==> src/rtl/conv_pkg.sv <==
// Shared types and limits for the serial magnitude converter.
// Latency: n/a (types and constants only).
// Backpressure: n/a.
package conv_pkg;

    // Largest word width the converter supports.
    localparam int MAX_WIDTH = 32;

    // Control states of the bit-serial converter.
    typedef enum logic [1:0] {
        IDLE  = 2'd0,
        SHIFT = 2'd1,
        DONE  = 2'd2
    } conv_state_e;

endpackage

==> src/rtl/one_bit_adder.sv <==
// Single-bit full adder, shared across bit positions by the serial converter.
// Latency: purely combinational.
// Backpressure: none.
module one_bit_adder (
    input  logic a,
    input  logic b,
    input  logic C_in,
    output logic C_out,
    output logic sum
);

    assign sum   = a ^ b ^ C_in;
    assign C_out = (a & b) | (a & C_in) | (b & C_in);

endmodule

==> src/rtl/serial_abs_converter.sv <==
// Bit-serial two's-complement to magnitude converter built around one shared 1-bit adder.
// Latency: accept at edge T0, result valid after edge T0+WIDTH-1; one word per WIDTH+1 cycles best case.
// Backpressure: holds the result stable in DONE until out_ready; accepts new words only in IDLE.
module serial_abs_converter
    import conv_pkg::*;
#(
    parameter int WIDTH = 4
) (
    input  logic             clk,
    input  logic             rst_n,
    input  logic             in_valid,
    output logic             in_ready,
    input  logic [WIDTH-1:0] in_data,
    output logic             out_valid,
    input  logic             out_ready,
    output logic [WIDTH-1:0] out_data,
    output logic             out_ovf,
    output logic             busy
);

    localparam int            CW       = $clog2(WIDTH);
    // Index of the last low bit; the sign position is never processed.
    localparam logic [CW-1:0] LAST_IDX = CW'(WIDTH - 2);

    if (WIDTH < 2 || WIDTH > MAX_WIDTH) begin : g_width_check
        $error("serial_abs_converter: WIDTH %0d outside 2..%0d", WIDTH, MAX_WIDTH);
    end

    conv_state_e       state_q;
    conv_state_e       state_d;

    logic [WIDTH-1:0]  src_q;
    logic              sign_q;
    logic              carry_q;
    logic [CW-1:0]     cnt_q;
    logic [WIDTH-1:0]  res_q;
    logic              ovf_q;

    logic              accept;
    logic              shift_en;
    logic              last_bit;
    logic              add_a;
    logic              add_sum;
    logic              add_cout;

    // Handshake strobes decode from the state register alone.
    assign in_ready  = (state_q == IDLE);
    assign out_valid = (state_q == DONE);
    assign busy      = (state_q != IDLE);

    assign accept   = in_ready && in_valid;
    assign shift_en = (state_q == SHIFT);
    assign last_bit = shift_en && (cnt_q == LAST_IDX);

    // Conditional inversion of the current bit; the sign enters as the initial carry,
    // so the ripple forms ~x + 1 for negatives and x + 0 for non-negatives.
    assign add_a = src_q[cnt_q] ^ sign_q;

    one_bit_adder u_adder (
        .a     (add_a),
        .b     (1'b0),
        .C_in  (carry_q),
        .C_out (add_cout),
        .sum   (add_sum)
    );

    // The MSB of res_q is never written, so the magnitude's top bit is always zero.
    assign out_data = res_q;
    assign out_ovf  = ovf_q;

    // State register.
    always_ff @(posedge clk or negedge rst_n) begin
        if (!rst_n) begin
            state_q <= IDLE;
        end else begin
            state_q <= state_d;
        end
    end

    // Next-state decode: accept in IDLE, ripple through low bits, hold result until taken.
    always_comb begin
        state_d = state_q;
        unique case (state_q)
            IDLE: begin
                if (in_valid) begin
                    state_d = SHIFT;
                end
            end
            SHIFT: begin
                if (last_bit) begin
                    state_d = DONE;
                end
            end
            DONE: begin
                if (out_ready) begin
                    state_d = IDLE;
                end
            end
            default: begin
                state_d = IDLE;
            end
        endcase
    end

    // Datapath: capture the word on accept, then produce one result bit per SHIFT cycle.
    always_ff @(posedge clk or negedge rst_n) begin
        if (!rst_n) begin
            src_q   <= '0;
            sign_q  <= 1'b0;
            carry_q <= 1'b0;
            cnt_q   <= '0;
            res_q   <= '0;
            ovf_q   <= 1'b0;
        end else if (accept) begin
            src_q   <= in_data;
            sign_q  <= in_data[WIDTH-1];
            carry_q <= in_data[WIDTH-1];
            cnt_q   <= '0;
            res_q   <= '0;
            ovf_q   <= 1'b0;
        end else if (shift_en) begin
            res_q[cnt_q] <= add_sum;
            carry_q      <= add_cout;
            if (cnt_q == LAST_IDX) begin
                // A carry out of the last low bit only happens for the most-negative word.
                ovf_q <= add_cout;
            end else begin
                cnt_q <= cnt_q + 1'b1;
            end
        end
    end

endmodule

==> config.mk <==
export PLATFORM = ihp-sg13g2
export DESIGN_NAME = serial_abs_converter
export DESIGN_NICKNAME = d
export VERILOG_FILES = /design/src/rtl/conv_pkg.sv /design/src/rtl/one_bit_adder.sv /design/src/rtl/serial_abs_converter.sv
export SDC_FILE = /design/constraint.sdc
export NUM_CORES = 1
export LEC_CHECK = 0
export BUFFER_PORTS_ARGS = -buffer_cell sg13g2_buf_2
export CORE_AREA = 22 22 85 88
export CTS_BUF_LIST = sg13g2_buf_2
export CTS_CLUSTER_SIZE = 4
export DETAILED_ROUTE_END_ITERATION = 7
export DIE_AREA = 0 0 107 110
export GPL_ROUTABILITY_DRIVEN = 1
export GPL_TIMING_DRIVEN = 1
export HOLD_SLACK_MARGIN = 0.06
export PLACE_DENSITY_LB_ADDON = 0.12
export REMOVE_ABC_BUFFERS = 1
export SETUP_SLACK_MARGIN = 0.1
export SLEW_MARGIN = 20
export SYNTH_ARGS = -nofsm -noshare
export SYNTH_HDL_FRONTEND = slang
export SYNTH_SLANG_ARGS = --single-unit
==> constraint.sdc <==
create_clock -name clk -period 1 [get_ports clk]
set_input_delay 0.1 -clock clk [delete_from_list [all_inputs] [get_ports clk]]
set_output_delay 0.1 -clock clk [all_outputs]
set_load 0.02 [all_outputs]
==> qor.csv, run 1 <==
stage;metric;value;unit
global_route;largest net degree at the start of global routing;9;
setup_path;Crit Path Class;flop to flop;
timing;FMAX;1.09;GHz
cells_and_area;share of cells above drive strength 1;29.1;%
global_route;Global Route Usage Sum;3.22;%
global_route;vias in the first global route;619;
global_route;grt ovf;0;
cells_and_area;commonest cells after routing, fill and taps aside;buf_2, buf_1, dfrbpq_1;
setup_path;Worst Reg-to-Reg Cells;4;
cells_and_area;antenna diode count;0;
timing;Finish-stage setup viols;0;
setup_path;WP data arrival;0.98;ns
setup_path;worst r2r src;src_q[3];
floorplan;Starting Density;32.1;%
logic_synthesis;Yosys warnings;1;
setup_path;critical path peak fanout;4;
min_path;Worst Hold Class;input pin to flop;
floorplan;num ports;16;
global_route;first-pass GRT wire length;4020;um
clock_network;Clock Path Buffers;2;
cells_and_area;area of the multi-input gates;591;um^2
place;IO buf count;15;
logic_synthesis;number of synthesized register bits;14;
power;Cell Pwr Density;1490;mW/mm^2
place;gpl congestion;0.471;
timing;fin. max-slew vios;0;
cells_and_area;Storage cell area;693;um^2
timing;fin crit period;0.921;ns
clock_network;CTS root buffer;buf_2;
min_path;hold endpoint;state_q[1];
cells_and_area;Final Core Density;40.4;%
power;leakage;157;nW
setup_path;Cell Chain, Critical Path;xor2_1 -> a22oi_1 -> a21o_1 -> and4_1;
timing;Hold Slack;0.0964;ns
place;area of placed instances;0.00146;mm^2
clock_network;clock latency on the worst-skew pair;0.18;ns
cells_and_area;fin area;0.00163;mm^2
floorplan;core area;0.00404;mm^2
floorplan;tap cell count;0;
floorplan;die extent in x;107;um
detailed_routing;DR vias;649;
clock_network;CTS tree;built;
timing;Clock Skew;0.00997;ns
setup_path;CP max stage delay;0.22;ns
setup_path;r2r endpoint;out_data[2];
cells_and_area;synthesis-to-finish area growth;25.9;%
power;VDD IR max;7740;uV
detailed_routing;DRC viols;0;
timing;Worst Tran Pin Value;0.163;ns
detailed_routing;drt total wl;2700;um
clock_network;Clock Sink Count;14;
detailed_routing;drt first pass iters;5;
timing;Hold Vio Cnt, Final;0;
clock_network;# hold bufs at CTS;0;
detailed_routing;DR WL/cell;24.6;um
floorplan;# rows;17;
min_path;Min-Delay Startpoint;out_ready;
floorplan;die footprint;0.0118;mm^2
setup_path;Worst Setup SP;src_q[3];
global_route;initial antenna violation count;0;
status;status;completed;
timing;RSZ-0062 raised after global routing;yes;
clock_network;number of H-tree levels;1;
min_path;hold path cells;3;
timing;Final WS setup;0.0791;ns
place;pre-CTS WS;0.0824;ns
timing;Tcrit/Tclk final;92.1;%
setup_path;Critical-path top delay cell;dfrbpq_2;
detailed_routing;antenna-violating nets left;0;
setup_path;internal reg-to-reg setup slack;0.08;ns
timing;Setup TNS;0;ns
clock_network;Worst-path clk slew;0.08;ns
clock_network;Num CTS Buffers;3;
setup_path;Critical Path RT;1.06;ns
timing;max-fanout violation count;0;
timing;Slew headroom;93.5;%
detailed_routing;drt via density;5.90;
cells_and_area;final net count;120;
logic_synthesis;Seq/Total Area, Yosys;52.9;%
setup_path;Crit. End Element;flop;
place;hpwl dp;1890;um
cells_and_area;Fill cells;266;
cells_and_area;most common cell after layout, fill and taps aside;buf_2;
logic_synthesis;Unique masters post-synth;23;
floorplan;die span in y;110;um
logic_synthesis;cells after synthesis;74;
setup_path;crit start category;flop;
logic_synthesis;mapped cell area;0.00130;mm^2
detailed_routing;initial drt markers;62;
run;Max-Cap Viols;0;
logic_synthesis;Syn Area/Cell;17.5;um^2
metrics by stage:
stage	std cells	power, W
after floorplan	74	0.00181
after global placement	92	0.00208
after detailed placement	92	0.00208
after CTS	103	0.00233
after global routing	110	0.00259
final	110	0.00244
synthesized netlist by cell type (all sizes together):
cell type  instances  area, um^2
nor2b              4        43.5
nand4              1        10.9
xnor2              1        14.5
o21ai              6        54.4
inv                5        27.2
a221oi             1        14.5
dfrbpq            14         686
nand3              6        54.4
nand2             10        76.2
a22oi              2        21.7
and2               2        18.1
a21o               1        12.7
xor2               3        43.5
nor4               1        10.9
a21oi              3        27.2
nor2               3        25.4
and4               2        29.0
mux2               5        90.7
nor3               1        9.07
nand2b             3        27.2
layout make-up:
cell class,instances,share of cell area (%)
sequential,14,42.4
timing repair buffer,33,18.0
clock buffer,3,1.67
multi-input combinational,55,36.2
inverter,5,1.67
flip-flops by register name, indices dropped and copies added (netlist names):
signal,count
out_data,4
src_q,4
cnt_q,2
state_q,2
carry_q,1
out_ovf,1
report_power, final:
| group | switching [W] | internal (W) |
|---|---|---|
| Sequential | 0.000120 | 0.00109 |
| Combinational | 0.000546 | 0.000510 |
| Clock | 0.000112 | 0.0000606 |
| Total | 0.000778 | 0.00166 |
timing repair:
action	4_1_cts	5_1_grt
cloned	0	0
setup buffers	8	7
setup endpoints to repair	4	12
gates resized for setup	4	4
pin swaps	2	4
per-layer routing:
| layer | wire length [um] | up-vias | global-route usage (%) |
|---|---|---|---|
| Metal4 | 142 | 0 | 0 |
| Metal1 | - | 342 | - |
| Metal5 | 0 | - | 0 |
| Metal2 | 1380 | 284 | 8.33 |
| Metal3 | 1180 | 23 | 4.90 |
worst max path at each step:
stage | endpoint | slack [ns] | depth (start not counted)
final | out_data[2] | 0.08 | 4
after global placement | out_ovf | 0.09 | 4
after CTS | out_data[2] | 0.1 | 4
after global routing | out_data[2] | 0.02 | 4
after floorplan | out_data[2] | 0.13 | 4
after detailed placement | out_ovf | 0.08 | 4
kinds of logic after synthesis:
logic type | count (synthesis) | share of synthesized area (%)
compound gates | 13 | 10.1
xor+xnor | 4 | 4.48
buf+inv | 5 | 2.10
flops | 14 | 52.9
mux | 5 | 6.99
simple gates | 33 | 23.5
critical path, delay by kind of cell, from the launching register on:
family | cells | cell delay (ns)
and+or+nand+nor | 1 | 0.14
xor gates and xnor gates | 1 | 0.12
DFF | 1 | 0.22
AOI/OAI and AO/OA | 2 | 0.32
(Power assumes the default switching activity.)
==> run 2: changes to the inputs <==
--- a/config.mk
+++ b/config.mk
@@ -7,2 +7,3 @@
 export LEC_CHECK = 0
+export ABC_AREA = 1
 export BUFFER_PORTS_ARGS = -buffer_cell sg13g2_buf_2
@@ -19,3 +20,2 @@
 export SETUP_SLACK_MARGIN = 0.1
-export SLEW_MARGIN = 20
 export SYNTH_ARGS = -nofsm -noshare
==> constraint.sdc (replaced) <==
create_clock -name clk -period 1 [get_ports clk]
set_input_delay 0.15 -clock clk [delete_from_list [all_inputs] [get_ports clk]]
set_output_delay 0.15 -clock clk [all_outputs]
set_load 0.02 [all_outputs]
==> run 2 against run 1 <==
Sequential share of layout area increased by 3.7 points. Largest cell class unchanged. Via count is 8.0% lower. Register-to-register slack worse by 0.02 ns. First-iteration DRC count shrank 42%. Clock power fell by 3%. Hold slack improved by 0.051 ns. Cell area fell by 8.4%. Critical path depth up 4. Flip-flop and latch count is the same.
==> qor.csv, run 2 <==
stage;metric;value;unit
status;status;completed;
timing;RSZ-0062 raised after global routing;yes;
cells_and_area;Post-Layout Cell Count;105;
power;Int Power;0.00147;W
setup_path;internal reg-to-reg setup slack;0.06;ns
setup_path;r2r endpoint;out_data[3];
detailed_routing;DRC viols;0;
floorplan;die span in y;110;um
setup_path;WP data arrival;1.00;ns
clock_network;Worst-path clk slew;0.08;ns
timing;Tcrit/Tclk final;94.4;%
cells_and_area;most common cell after layout, fill and taps aside;buf_2;
floorplan;tap cell count;0;
cells_and_area;final net count;115;
power;Switching Fraction;32.4;%
timing;fin crit period;0.944;ns
global_route;grt ovf;0;
cells_and_area;area of the multi-input gates;512;um^2
floorplan;# rows;17;
logic_synthesis;synth cell count leaders;dfrbpq_1, nand2_1, nand3_1, inv_1, o21ai_1;
place;placed cells;96;
timing;Worst Tran Pin Value;0.156;ns
cells_and_area;Storage cell area;689;um^2
logic_synthesis;cells after synthesis;79;
timing;Finish-stage setup viols;0;
global_route;largest net degree at the start of global routing;9;
cells_and_area;synthesis-to-finish area growth;18.4;%
cells_and_area;Fill cells;281;
clock_network;# hold bufs at CTS;0;
logic_synthesis;Yosys top cell area share;54.3;%
timing;Slew headroom;93.8;%
setup_path;worst r2r src;cnt_q[0];
setup_path;Critical Path RT;1.06;ns
global_route;first-pass GRT wire length;3790;um
power;switching pwr;0.000704;W
clock_network;CTS root buffer;buf_2;
logic_synthesis;Yosys warnings;1;
place;pre-CTS WS;0.0130;ns
power;sequential power share;54.3;%
power;VDD IR max;9010;uV
power;clock power share;7.7;%
detailed_routing;antenna-violating nets left;0;
place;IO buf count;15;
power;Cell Pwr Density;1460;mW/mm^2
power;Comb pwr share;38.0;%
global_route;vias in the first global route;645;
clock_network;Num CTS Buffers;3;
logic_synthesis;cell taking the most area after synthesis;dfrbpq_1;
setup_path;Crit. End Element;flop;
logic_synthesis;Seq/Total Area, Yosys;54.3;%
logic_synthesis;Synth Flop Type;dfrbpq_1;
clock_network;CTS tree;built;
floorplan;num ports;16;
global_route;initial antenna violation count;0;
floorplan;die footprint;0.0118;mm^2
detailed_routing;DR vias;597;
setup_path;critical path peak fanout;6;
detailed_routing;drt via density;5.69;
min_path;Worst Hold Class;input pin to flop;
clock_network;clock latency on the worst-skew pair;0.17;ns
clock_network;number of H-tree levels;1;
timing;FMAX;1.06;GHz
logic_synthesis;top cells by area, synth;dfrbpq_1, nand3_1, nand2_1;
detailed_routing;drt first pass iters;4;
clock_network;Clock Path Buffers;2;
detailed_routing;drt total wl;2350;um
timing;Hold Vio Cnt, Final;0;
power;leakage;162;nW
timing;Final WS setup;0.0558;ns
setup_path;Crit Path Class;flop to flop;
cells_and_area;commonest cells after routing, fill and taps aside;buf_2, nand3_1, nand2_1, dfrbpq_1, inv_1;
detailed_routing;DR WL/cell;22.4;um
floorplan;core area;0.00404;mm^2
logic_synthesis;Unique masters post-synth;18;
timing;max-fanout violation count;0;
logic_synthesis;Syn Area/Cell;16.0;um^2
cells_and_area;antenna diode count;0;
logic_synthesis;mapped cell area;0.00126;mm^2
place;hpwl dp;1840;um
floorplan;Starting Density;31.3;%
setup_path;Worst Reg-to-Reg Cells;8;
place;gpl congestion;0.474;
logic_synthesis;number of synthesized register bits;14;
floorplan;die extent in x;107;um
setup_path;crit start category;flop;
clock_network;Clock Sink Count;14;
timing;fin. max-slew vios;0;
cells_and_area;share of cells above drive strength 1;29.5;%
min_path;Min-Delay Startpoint;in_data[3];
global_route;Global Route Usage Sum;3.04;%
min_path;hold path cells;3;
timing;Clock Skew;0.00334;ns
detailed_routing;initial drt markers;36;
min_path;hold endpoint;src_q[3];
run;Max-Cap Viols;0;
-- run 2: kinds of logic (layout without fill, tap and decap cells) --
logic type | Yosys count | after routing | synth area share, %
compound gates | 9 | 9 | 6.47
flops | 14 | 14 | 54.3
buf+inv | 11 | 37 | 6.03
simple gates | 42 | 42 | 28.9
mux | 3 | 3 | 4.31
-- run 2: through the flow --
step | instance area [um^2] | hold WS, ns | TNS [ns] | power, W | util (%)
floorplan | 1250 | 0.247 | 0 | 0.00171 | -
detailed placement | 1410 | 0.290 | 0 | 0.00196 | 34.8
CTS | 1480 | 0.141 | 0 | 0.00217 | 36.6
global route | 1500 | 0.140 | -0.120 | 0.00233 | 37.0
global placement | 1410 | 0.289 | 0 | 0.00196 | 34.8
finish | 1500 | 0.147 | 0 | 0.00218 | 37.0
-- run 2: area by class of cell --
cell class / count / share of cell area [%]
multi-input cells: 54 / 34.2
inverters: 10 / 4.13
repair buffers: 24 / 13.7
clock buffers: 3 / 1.82
flip-flops and latches: 14 / 46.1
-- run 2: repair_timing --
action / in CTS / in global routing
setup buffers: 5 / 1
gates resized for setup: 3 / 3
setup endpoints to repair: 5 / 12
pin swaps: 2 / 5
cloned: 0 / 0
-- run 2: power by group through the flow --
stage               logic (W)  clock network, W  registers, W
finish               0.000827          0.000167       0.00118
global route         0.000935          0.000193       0.00120
CTS                  0.000816          0.000174       0.00118
detailed placement   0.000765                 0       0.00119
global placement     0.000773                 0       0.00119
floorplan            0.000513                 0       0.00120
-- run 2: worst max path at each step --
stage	startpoint	endpoint	slack, ns	cells after the start
detailed placement	cnt_q[0]	out_data[3]	0.01	8
global route	cnt_q[0]	out_data[3]	-0.04	8
global placement	cnt_q[0]	out_data[0]	0.01	8
finish	cnt_q[0]	out_data[3]	0.06	8
floorplan	state_q[0]	out_data[0]	0.08	7
CTS	cnt_q[0]	out_data[3]	0.05	8
-- run 2: metal layers --
| layer | GRT usage (%) | up-vias | wire length (um) | part of all wire [%] |
|---|---|---|---|---|
| Metal1 | - | 325 | - | - |
| Metal2 | 6.78 | 264 | 1150 | 49 |
| Metal3 | 5.48 | 8 | 1170 | 50 |
| Metal4 | 0 | 0 | 36 | 1.5 |
| Metal5 | 0 | - | 0 | 0 |
-- run 2: worst max-delay path, cell delays in order, from the launching register on --
cell and delay [ns]:
dfrbpq_2 0.24, nor2_2 0.09, nand2_2 0.08, buf_1 0.08, nand4_1 0.05, nand3_1 0.11
nand2_2 0.07, nand3_1 0.08, nand2_1 0.04
